[config.mk]
export PLATFORM = asap7
export DESIGN_NAME = instr_issuer
export DESIGN_NICKNAME = d
export VERILOG_FILES = /design/src/rtl/instr_issuer.sv
export SDC_FILE = /design/constraint.sdc
export NUM_CORES = 1
export LEC_CHECK = 0
export ABC_CLOCK_PERIOD_IN_PS = 360
export BUFFER_PORTS_ARGS = -buffer_cell BUFx2_ASAP7_75t_R
export CAP_MARGIN = 20
export CORE_MARGIN = 2.5
export CORE_UTILIZATION = 50
export CORNER = BC
export CTS_CLUSTER_DIAMETER = 30
export DETAILED_ROUTE_END_ITERATION = 8
export PLACE_DENSITY_LB_ADDON = 0.1
export SKIP_CTS_REPAIR_TIMING = 1
export SLEW_MARGIN = 20
export SYNTH_ARGS = -nofsm -noshare
export SYNTH_HDL_FRONTEND = slang
export SYNTH_SLANG_ARGS = --single-unit
[constraint.sdc]
# times in ps, capacitances in fF
create_clock -name clk -period 360 [get_ports clk]
set_input_delay 72 -clock clk [delete_from_list [all_inputs] [get_ports clk]]
set_output_delay 72 -clock clk [all_outputs]
set_load 1 [all_outputs]
[src/rtl/instr_issuer.sv]
// instr_issuer: FIFO-buffered instruction register driving the controller start/waiting handshake.
// Define ISSUER_WATCHDOG_EN to add the EXEC watchdog (TIMEOUT parameter, sticky timeout_err).
module instr_issuer #(
    parameter int DEPTH = 4
`ifdef ISSUER_WATCHDOG_EN
    ,
    parameter int TIMEOUT = 15
`endif
) (
    input  logic                   clk,
    input  logic                   rst_n,
    input  logic                   in_valid,
    input  logic [15:0]            in_instr,
    output logic                   in_ready,
    input  logic                   waiting,
    output logic                   start,
    output logic [2:0]             opcode,
    output logic [1:0]             ALU_op,
    output logic [1:0]             shift_op,
    output logic [2:0]             rn,
    output logic [2:0]             rd,
    output logic [2:0]             rm,
    output logic [15:0]            sximm8,
    output logic [15:0]            sximm5,
    output logic                   busy,
    output logic                   retired,
    output logic [$clog2(DEPTH):0] count,
    output logic                   timeout_err
);
    localparam int PW = $clog2(DEPTH);
    localparam int CW = PW + 1;
    localparam logic [CW-1:0] FULL = CW'(DEPTH);

    localparam logic [1:0] S_IDLE  = 2'd0;
    localparam logic [1:0] S_ISSUE = 2'd1;
    localparam logic [1:0] S_EXEC  = 2'd2;

    logic [15:0]   mem_q [DEPTH];
    logic [PW-1:0] wr_ptr_q, wr_ptr_d, rd_ptr_q, rd_ptr_d;
    logic [CW-1:0] count_q, count_d;
    logic [1:0]    state_q, state_d;
    logic [15:0]   ir_q, ir_d;
    logic          seen_low_q, seen_low_d;
    logic          start_q, start_d;
    logic          busy_q, busy_d;
    logic          retired_q, retired_d;
    logic          push_s, pop_s;

`ifdef ISSUER_WATCHDOG_EN
    localparam int WW = $clog2(TIMEOUT + 1);
    logic [WW-1:0] wd_q, wd_d;
    logic          timeout_q, timeout_d;
`endif

    assign push_s = in_valid && in_ready;

    // Handshake FSM: pop into IR, strobe start, wait for the controller to leave and re-enter waiting.
    always_comb begin
        state_d    = state_q;
        ir_d       = ir_q;
        seen_low_d = seen_low_q;
        retired_d  = 1'b0;
        pop_s      = 1'b0;
`ifdef ISSUER_WATCHDOG_EN
        wd_d       = wd_q;
        timeout_d  = timeout_q;
`endif
        case (state_q)
            S_IDLE: begin
                if ((count_q != CW'(0)) && waiting) begin
                    pop_s   = 1'b1;
                    ir_d    = mem_q[rd_ptr_q];
                    state_d = S_ISSUE;
                end else begin
                    state_d = S_IDLE;
                end
            end
            S_ISSUE: begin
                seen_low_d = 1'b0;
                state_d    = S_EXEC;
`ifdef ISSUER_WATCHDOG_EN
                wd_d       = WW'(0);
`endif
            end
            S_EXEC: begin
                if (!waiting) begin
                    seen_low_d = 1'b1;
`ifdef ISSUER_WATCHDOG_EN
                    if (wd_q == WW'(TIMEOUT - 1)) begin
                        timeout_d  = 1'b1;
                        seen_low_d = 1'b0;
                        state_d    = S_IDLE;
                    end else begin
                        wd_d = wd_q + WW'(1);
                    end
`endif
                end else if (!seen_low_q) begin
                    // Controller never left waiting: it missed the strobe, so re-issue.
                    state_d = S_ISSUE;
                end else begin
                    retired_d  = 1'b1;
                    seen_low_d = 1'b0;
                    state_d    = S_IDLE;
                end
            end
            default: begin
                state_d = S_IDLE;
            end
        endcase
        start_d = (state_d == S_ISSUE);
        busy_d  = (state_d != S_IDLE);
    end

    // FIFO pointer and occupancy next-state.
    always_comb begin
        wr_ptr_d = push_s ? (wr_ptr_q + PW'(1)) : wr_ptr_q;
        rd_ptr_d = pop_s  ? (rd_ptr_q + PW'(1)) : rd_ptr_q;
        case ({push_s, pop_s})
            2'b10:   count_d = count_q + CW'(1);
            2'b01:   count_d = count_q - CW'(1);
            default: count_d = count_q;
        endcase
    end

    // FIFO storage; occupancy is tracked by the pointers, so no reset is needed.
    always_ff @(posedge clk) begin
        if (push_s) begin
            mem_q[wr_ptr_q] <= in_instr;
        end
    end

    // State registers.
    always_ff @(posedge clk or negedge rst_n) begin
        if (!rst_n) begin
            wr_ptr_q   <= PW'(0);
            rd_ptr_q   <= PW'(0);
            count_q    <= CW'(0);
            state_q    <= S_IDLE;
            ir_q       <= 16'h0000;
            seen_low_q <= 1'b0;
            start_q    <= 1'b0;
            busy_q     <= 1'b0;
            retired_q  <= 1'b0;
`ifdef ISSUER_WATCHDOG_EN
            wd_q       <= WW'(0);
            timeout_q  <= 1'b0;
`endif
        end else begin
            wr_ptr_q   <= wr_ptr_d;
            rd_ptr_q   <= rd_ptr_d;
            count_q    <= count_d;
            state_q    <= state_d;
            ir_q       <= ir_d;
            seen_low_q <= seen_low_d;
            start_q    <= start_d;
            busy_q     <= busy_d;
            retired_q  <= retired_d;
`ifdef ISSUER_WATCHDOG_EN
            wd_q       <= wd_d;
            timeout_q  <= timeout_d;
`endif
        end
    end

    assign in_ready = (count_q != FULL);
    assign count    = count_q;
    assign start    = start_q;
    assign busy     = busy_q;
    assign retired  = retired_q;
    assign opcode   = ir_q[15:13];
    assign ALU_op   = ir_q[12:11];
    assign rn       = ir_q[10:8];
    assign rd       = ir_q[7:5];
    assign shift_op = ir_q[4:3];
    assign rm       = ir_q[2:0];
    assign sximm8   = {{8{ir_q[7]}}, ir_q[7:0]};
    assign sximm5   = {{11{ir_q[4]}}, ir_q[4:0]};
`ifdef ISSUER_WATCHDOG_EN
    assign timeout_err = timeout_q;
`else
    assign timeout_err = 1'b0;
`endif

endmodule

==> results of run 1 <==
[cells in the mapped netlist, drive strengths merged, types with 5 or more instances]
library cell,count
DFFHQN,64
XNOR2,7
BUF,66
AND2,5
DFFASRHQN,28
OR3,17
AND3,36
NAND2,36
AO21,67
INV,80
OA21,21
OA211,37
NOR2,33
[through the flow]
stage	cell area, um^2	util [%]	total power [mW]	setup WS, ps
after global routing	70.3	56.6	2.29	111
final	70.3	56.6	2.20	117
after CTS	70.3	56.6	2.21	117
after floorplan	65.2	-	1.80	161
after global placement	67.9	54.6	1.90	120
after detailed placement	67.9	54.6	1.91	118
[worst register-to-register path, delay by kind of cell, from the launching register on]
family / cells / stage delay (ps)
and+or+nand+nor: 2 / 41
AOI/OAI and AO/OA: 2 / 75
DFF: 1 / 76
buffers and inverters: 1 / 38
[cell families (layout without fill, tap and decap cells)]
logic type             Yosys count  count (layout)  synth area share (%)
XOR/XNOR                         7               7                  1.75
buffers and inverters          146             174                  14.2
other                            2              29                 0.137
flip-flops                      92              92                  45.7
AND/OR/NAND/NOR                132             132                  18.4
AO/OA/AOI/OAI                  128             128                  19.8
[per-layer routing]
| layer | part of all wire [%] | GRT usage [%] | vias up |
|---|---|---|---|
| M7 | 0 | 0 | - |
| M6 | 0 | 0 | 0 |
| M5 | 3.6 | 2.08 | 0 |
| M4 | 11 | 2.48 | 36 |
| M3 | 42 | 10.1 | 226 |
| M2 | 44 | 13.6 | 2179 |
| M1 | - | - | 1678 |
[area by class of cell]
cell class / instances / area, um^2
fill: 683 / 54.0
sequential: 92 / 29.3
multi-input combinational: 267 / 25.6
timing repair buffer: 78 / 5.80
inverter: 80 / 3.53
clock buffer: 16 / 2.49
tap: 82 / 2.39
tie: 29 / 1.27
[how the worst max path moves through the flow]
| stage | endpoint | slack, ps | cells past startpoint |
|---|---|---|---|
| after floorplan | mem_q[1][10] | 161 | 6 |
| after global placement | count[1] | 120 | 5 |
| after detailed placement | count[1] | 118 | 5 |
| after CTS | in_ready | 117 | 3 |
| after global routing | in_ready | 111 | 3 |
| final | in_ready | 117 | 3 |
[sequential cells by signal, summed over array words and instances, names as in the netlist]
signal and count:
rd_ptr_q 2, start 1, count 3, seen_low_q 1, mem_q 64, retired 1
state_q 1, busy 1, wr_ptr_q 2, ir_q 16
[power breakdown]
| part | internal (mW) | total [mW] | switching [mW] |
|---|---|---|---|
| logic | 0.542 | 1.02 | 0.482 |
| registers | 0.724 | 0.863 | 0.138 |
| clock network | 0.184 | 0.313 | 0.129 |
==> run summary, run 1 <==
post-DP HPWL -> 893 um
Via density -> 6.40
CP Cell Sequence -> NAND2x2 -> OR2x2 -> BUFx2
commonest non-fill, non-tap cells in the layout -> INVx1 (78), BUFx2 (74), AO21x1 (67), DFFHQNx1 (64), OA211x2 (37)
Cell Rows -> 41
M4 Routed Length -> 133 um
via count -> 4119
Max Fclk -> 4120 MHz
Cell variety after synth -> 27
Yosys warning total -> 1
Root Driver -> BUFx4
Async SR Flop Fraction -> 30.4%
Max transition margin -> 65.1%
synth top area cells -> DFFHQNx1 (29%), DFFASRHQNx1 (17%), AO21x1 (9.2%), OA211x2 (6.7%), BUFx2 (5.5%)
WS Path Type -> register to output port
Final Cycle Share -> 67.4%
reg2reg start -> wr_ptr_q[0]
Post-DRT Antenna Nets -> 0
full die area -> 266 um^2
GP Congestion -> 0.539
status -> complete, no violations
DR WL M3 -> 529 um
Bufs and invs on worst path -> 1
Setup crit start kind -> register
DR WL/cell -> 1.97 um
Die W -> 16.3 um
FF-to-FF End -> mem_q[0][6]
CP startpoint -> count[0]
Leak -> 38.5 nW
die height -> 16.3 um
post-synth top area cell -> DFFHQNx1
Critical Path Fanout Max -> 8
final worst path period need -> 243 ps
final setup fails -> 0
unrepaired setup endpoints after global routing -> false
Crit. End Element -> output port
crit path DAT -> 171 ps
largest net degree at the start of global routing -> 41
Mapped Cells -> 507
WL M2 -> 557 um
worst clock skew -> 3.78 ps
Max VDD drop -> 14100 uV
Ports -> 76
vias in the first global route -> 3770
First DRT Iteration DRCs -> 116
NumNets Final -> 577
Non-Filler Instances -> 644
layout cell share with drive strength beyond 1 -> 30.2%
TritonCTS Sinks -> 92
area fraction of the dominant cell type after synthesis -> 29.1%
Starting Density -> 51.5%
number of remaining DRC errors -> 0
Port-buffer cells -> 74
CTS Buf Count -> 9
Critical Path RT -> 288 ps
TNS Setup -> 0 ps
max-slew violations -> 0
Crit-path slowest cell -> DFFASRHQNx1
Slew @ Worst Pin -> 112 ps
R2R setup slack -> 123 ps
endpoints failing hold -> 0
drt pass-1 iters -> 3
CTS tree -> done
GR Overflow Total -> 0
Hold WS -> 34.4 ps
number of max-cap violations -> 0
Largest stage delay, worst path -> 62 ps
Syn Std Cell Area -> 64.1 um^2
# H-tree levels -> 3
CTS clk-pin slew, worst paths -> 19 ps
most common cell after layout, fill and taps aside -> INVx1
Core Area -> 124 um^2
Layout area overhead -> 9.83%
worst reg-to-reg path cell count -> 5
routed wire length -> 1270 um
placed cells -> 628
clock latency on the worst-skew pair -> 49 ps
worst min path class -> input port to asynchronous set/reset pin
FF+latch count, synth -> 92
top_reg_cell synth -> DFFHQNx1
Avg Cell Area, Syn -> 0.126 um^2
Worst path top cell family by delay -> flip-flops
sequential area share after synthesis -> 45.7%
total global-route track usage -> 5.73%
first-pass GRT wire length -> 1950 um
Antenna diodes -> 0
Max Root-Sink Buffers -> 2
PwrDens -> 31300 nW/um^2
(Power assumes the default switching activity.)
==> run 2: changes to the inputs <==
- ABC_AREA: unset -> 1
- ABC_CLOCK_PERIOD_IN_PS: 360 -> 210
- clock period: 360 -> 210 ps (I/O delays scaled with it)
==> run summary, run 2 <==
status -> complete, no violations
Cell variety after synth -> 22 (-19%)
CTS tree -> done
WS Path Type -> register to output port
number of remaining DRC errors -> 0 (unchanged)
Yosys warning total -> 1 (unchanged)
max reg flops -> 64 (unchanged)
commonest non-fill, non-tap cells in the layout -> OAI21x1 (83), INVx1 (77), BUFx2 (74), DFFHQNx1 (64), NAND2x1 (60)
Critical Path RT -> 168 ps (-120 ps)
final worst path period need -> 205 ps
GR Overflow Total -> 0 (unchanged)
full die area -> 275 um^2 (+3.4%)
crit path DAT -> 163 ps (-8 ps)
routed wire length -> 1260 um (-0.24%)
Port-buffer cells -> 74 (unchanged)
max-slew violations -> 0 (unchanged)
Int Pwr -> 2.31 mW (+59%)
total global-route track usage -> 5.55% (-0.17 points)
switching share of power -> 40.0% (+5.9 points)
Max transition margin -> 71.1% (+5.9 points)
first-pass GRT wire length -> 1980 um (+1.2%)
CTS clk-pin slew, worst paths -> 21 ps (about the same)
Non-Filler Instances -> 675 (+4.8%)
FF-to-FF End -> mem_q[1][1]
Root Driver -> BUFx4
top-count cell post-synth -> OAI21x1
Max Root-Sink Buffers -> 2 (unchanged)
layout cell share with drive strength beyond 1 -> 26.1% (-4.2 points)
First DRT Iteration DRCs -> 53 (-54%)
drt pass-1 iters -> 3 (unchanged)
reg2reg start -> count[1]
post-synth top area cell -> DFFHQNx1
Antenna diodes -> 0 (unchanged)
dpl cell area -> 73.0 um^2 (+7.6%)
Slew @ Worst Pin -> 92.6 ps (-19.0 ps)
most common cell after layout, fill and taps aside -> OAI21x1
FF+latch area -> 29.3 um^2 (unchanged)
via count -> 4169 (+1.2%)
TNS Setup -> 0 ps (unchanged)
worst min path class -> input port to asynchronous set/reset pin
worst reg-to-reg path cell count -> 7 (+2)
DR WL/cell -> 1.87 um (-4.8%)
number of max-cap violations -> 0 (unchanged)
largest net degree at the start of global routing -> 34 (-17%)
switching pwr -> 1.54 mW (+110%)
Core Area -> 131 um^2 (+5.4%)
Max Fclk -> 4880 MHz
Leak -> 37.8 nW (-1.8%)
Largest Register -> mem_q
Clk pwr share -> 11.5% (-2.7 points)
WL M2 -> 563 um (+1.1%)
Starting Density -> 51.3% (-0.21 points)
Post-DRT Antenna Nets -> 0 (unchanged)
FILL cells -> 686 (+0.44%)
vias in the first global route -> 3728 (-1.1%)
Cell Rows -> 42 (+2.4%)
area fraction of the dominant cell type after synthesis -> 27.8% (-1.4 points)
Comb pwr share -> 52.6% (+6.0 points)
M4 Routed Length -> 122 um (-8.3%)
DR WL M3 -> 546 um (+3.2%)
GP Congestion -> 0.507 (-5.9%)
NumNets Final -> 606 (+5.0%)
Avg Cell Area, Syn -> 0.130 um^2 (+2.7%)
Via density -> 6.18 (-3.4%)
Flop pwr share -> 35.9% (-3.3 points)
endpoints failing hold -> 0 (unchanged)
unrepaired setup endpoints after global routing -> false
Layout area overhead -> 11.5%
Syn Std Cell Area -> 67.2 um^2 (+5.0%)
Worst Setup Slack post-DPL -> 18.5 ps (-99.2 ps)
final core utilization -> 57.2% (+0.63 points)
worst clock skew -> 3.38 ps (-0.406 ps)
synth top area cells -> DFFHQNx1 (28%), DFFASRHQNx1 (16%), OAI21x1 (14%), NAND2x1 (7.8%), AO21x1 (6.8%)
Crit. End Element -> output port
CTS Buf Count -> 9 (unchanged)
# H-tree levels -> 3 (unchanged)
final worst setup slack -> 4.98 ps (-112 ps)
top_reg_cell synth -> DFFHQNx1
Final Cycle Share -> 97.6%
placed cells -> 659 (+4.9%)
final setup fails -> 0 (unchanged)
Mapped Cells -> 518 (+2.2%)
Ports -> 76 (unchanged)
die height -> 16.6 um (+1.7%)
Die W -> 16.6 um (+1.7%)
TritonCTS Sinks -> 92 (unchanged)
post-DP HPWL -> 904 um (+1.3%)
R2R setup slack -> 9 ps (-114 ps)
Design Area, Final -> 75.0 um^2 (+6.6%)
sequential area share after synthesis -> 43.5% (-2.2 points)
top cells by count, synth -> OAI21x1 (83), INVx1 (77), DFFHQNx1 (64), NAND2x1 (60), AO21x1 (52)
Setup crit start kind -> register
multi-input combinational cell area -> 29.5 um^2 (+15%)
Async SR Flop Fraction -> 30.4% (unchanged)
clock latency on the worst-skew pair -> 49 ps (about the same)
Critical Path Fanout Max -> 4 (-4)
PwrDens -> 51400 nW/um^2 (+64%)
FF+latch count, synth -> 92 (unchanged)
Max VDD drop -> 11200 uV (-20%)
## run 2: worst max path at each step
| stage | slack, ps | from | end | cells past startpoint |
|---|---|---|---|---|
| detailed placement | 18 | count[1] | wr_ptr_q[1] | 6 |
| CTS | 4 | count[1] | in_ready | 4 |
| floorplan | 21 | count[1] | mem_q[0][10] | 7 |
| global route | 0.1 | count[1] | in_ready | 4 |
| finish | 5 | count[1] | in_ready | 4 |
| global placement | 20 | count[1] | wr_ptr_q[1] | 6 |
## run 2: cells by family (layout without fill, tap and decap cells)
family,count (synthesis),after routing,share of synthesized area (%)
compound gates,186,186,29.3
xor+xnor,6,6,1.43
buf+inv,138,184,12.5
flops,92,92,43.5
other cells,2,29,0.130
simple gates,94,94,13.1
## run 2: routing by layer
metal | track usage [%] | up-vias | part of all wire (%)
M1 | - | 1714 | -
M2 | 13.5 | 2255 | 45
M3 | 9.70 | 170 | 43
M4 | 2.70 | 30 | 9.7
M5 | 1.23 | 0 | 2.4
M6 | 0 | 0 | 0
M7 | 0 | - | 0
## run 2: power groups by stage
stage          logic [mW]  registers [mW]  clock network (mW)
2_1_floorplan        1.78            1.41                   0
3_3_place_gp         2.03            1.41                   0
3_5_place_dp         2.04            1.41                   0
4_1_cts              2.05            1.38               0.452
5_1_grt              2.13            1.40               0.470
6_report             2.02            1.38               0.445
## run 2: worst max-delay path, cell delays in order (launching register included)
cell and delay [ps]:
DFFASRHQNx1 60, NAND2x2 17, INVx1 13, NAND2x1 9, BUFx2 15
## run 2: area by class of cell
| class | instances | share of cell area (%) |
|---|---|---|
| clock buffer | 12 | 2.16 |
| clock inverter | 4 | 0.467 |
| inverter | 77 | 4.49 |
| multi-input combinational | 286 | 39.3 |
| sequential | 92 | 39.1 |
| tap | 84 | 3.27 |
| tie | 29 | 1.69 |
| timing repair buffer | 91 | 9.57 |
## run 2: stage by stage
step	total power [mW]	hold WS (ps)
6_report	3.85	2.59
5_1_grt	4.00	2.83
3_5_place_dp	3.45	38.3
2_1_floorplan	3.19	25.1
3_3_place_gp	3.44	37.8
4_1_cts	3.88	3.78
==> run 3: changes to the inputs <==
- HOLD_SLACK_MARGIN: unset -> 15.0
==> run summary, run 3 (synthesis gave the netlist of run 2 again) <==
Largest Register -> mem_q
Int Pwr -> 2.32 mW (+0.24%)
CTS clk-pin slew, worst paths -> 21 ps (about the same)
total global-route track usage -> 5.55% (unchanged)
worst clock skew -> 3.28 ps (-0.0939 ps)
Ports -> 76 (unchanged)
Die W -> 16.6 um (unchanged)
Via density -> 6.18 (about the same)
routed wire length -> 1270 um (+0.79%)
Max Root-Sink Buffers -> 2 (unchanged)
endpoints failing hold -> 0 (unchanged)
worst min path class -> input port to register
M4 Routed Length -> 125 um (+2.5%)
Critical Path RT -> 168 ps (about the same)
layout cell share with drive strength beyond 1 -> 28.4% (+2.3 points)
number of remaining DRC errors -> 0 (unchanged)
Clk pwr share -> 11.5% (about the same)
vias in the first global route -> 3728 (unchanged)
Post-DRT Antenna Nets -> 0 (unchanged)
Port-buffer cells -> 74 (unchanged)
final core utilization -> 58.3% (+1.1 points)
final worst path period need -> 205 ps (-0.134 ps)
crit path DAT -> 163 ps (about the same)
# H-tree levels -> 3 (unchanged)
TNS Setup -> 0 ps (unchanged)
final setup fails -> 0 (unchanged)
full die area -> 275 um^2 (unchanged)
WS Path Type -> register to output port
final worst setup slack -> 5.12 ps (+0.134 ps)
TritonCTS Sinks -> 92 (unchanged)
Slew @ Worst Pin -> 91.2 ps (-1.39 ps)
WL M2 -> 566 um (+0.53%)
Crit. End Element -> output port
Root Driver -> BUFx4
most common cell after layout, fill and taps aside -> BUFx2
CTS tree -> done
Cell Rows -> 42 (unchanged)
CTS Buf Count -> 9 (unchanged)
Max Fclk -> 4880 MHz (about the same)
Leak -> 38.6 nW (+2.2%)
status -> complete, no violations
first-pass GRT wire length -> 1980 um (unchanged)
Core Area -> 131 um^2 (unchanged)
PwrDens -> 50500 nW/um^2 (-1.6%)
DR WL M3 -> 551 um (+0.92%)
Max VDD drop -> 11100 uV (-0.86%)
NumNets Final -> 625 (+3.1%)
switching pwr -> 1.54 mW (+0.15%)
Comb pwr share -> 52.7% (about the same)
unrepaired setup endpoints after global routing -> false
max-slew violations -> 0 (unchanged)
commonest non-fill, non-tap cells in the layout -> BUFx2 (93), OAI21x1 (83), INVx1 (77), DFFHQNx1 (64), NAND2x1 (60)
largest net degree at the start of global routing -> 34 (unchanged)
Max transition margin -> 71.5% (+0.43 points)
GR Overflow Total -> 0 (unchanged)
GP Congestion -> 0.507 (unchanged)
die height -> 16.6 um (unchanged)
Layout area overhead -> 13.6%
Worst Setup Slack post-DPL -> 18.5 ps (unchanged)
drt pass-1 iters -> 3 (unchanged)
Flop pwr share -> 35.8% (about the same)
Setup crit start kind -> register
Starting Density -> 51.3% (unchanged)
max reg flops -> 64 (unchanged)
clock latency on the worst-skew pair -> 49 ps (about the same)
via count -> 4287 (+2.8%)
Antenna diodes -> 0 (unchanged)
post-DP HPWL -> 904 um (unchanged)
Final Cycle Share -> 97.6% (about the same)
switching share of power -> 40.0% (about the same)
First DRT Iteration DRCs -> 71 (+34%)
Critical Path Fanout Max -> 4 (unchanged)
DR WL/cell -> 1.83 um (-2.0%)
number of max-cap violations -> 0 (unchanged)
==> run 3: cell type report <==
class | count | area (um^2)
Fill cell | 677 | 54.7
Multi-Input combinational cell | 286 | 29.5
Sequential cell | 92 | 29.3
Timing Repair Buffer | 110 | 8.56
Inverter | 77 | 3.37
Tap cell | 84 | 2.45
Clock buffer | 12 | 1.62
Tie cell | 29 | 1.27
Clock inverter | 4 | 0.350
==> run 3: final timing paths <==
kind | from | to | slack [ps] | cells after the start
worst max-delay path | count[1] | in_ready | 5 | 4
worst min-delay path | in_instr[1] | mem_q[3][1] | 16 | 3
worst max register to register | count[1] | mem_q[1][1] | 9 | 7
worst min register to register | ir_q[0] | ir_q[0] | 38 | 1
max in group asynchronous | rst_n | seen_low_q | 136 | 4
min in group asynchronous | rst_n | retired | 26 | 3
==> run 3: stage by stage <==
stage / std cells / area (um^2) / hold slack [ps] / total power [mW]
5_1_grt: 694 / 76.4 / 15.2 / 4.01
4_1_cts: 675 / 75.0 / 3.78 / 3.88
6_report: 694 / 76.4 / 15.9 / 3.86
3_5_place_dp: 659 / 73.0 / 38.3 / 3.45
3_3_place_gp: 659 / 73.0 / 37.8 / 3.44
2_1_floorplan: 545 / 68.4 / 25.1 / 3.19
==> run 3: power by group through the flow <==
| stage | sequential (mW) | clock (mW) | combinational, mW |
|---|---|---|---|
| after floorplan | 1.41 | 0 | 1.78 |
| after global placement | 1.41 | 0 | 2.03 |
| after detailed placement | 1.41 | 0 | 2.04 |
| after CTS | 1.38 | 0.452 | 2.05 |
| after global routing | 1.40 | 0.469 | 2.14 |
| final | 1.38 | 0.444 | 2.03 |
==> run 3: worst max-delay path, stage by stage (launching register included) <==
cell and delay (ps):
DFFASRHQNx1 60, NAND2x2 17, INVx1 13, NAND2x1 9
BUFx2 15
==> run 3: per-layer routing <==
layer	share of wire, %	vias up	track usage [%]
M7	0	-	0
M6	0	0	0
M5	2.4	0	1.23
M4	9.8	28	2.70
M3	43	174	9.70
M2	44	2333	13.5
M1	-	1752	-
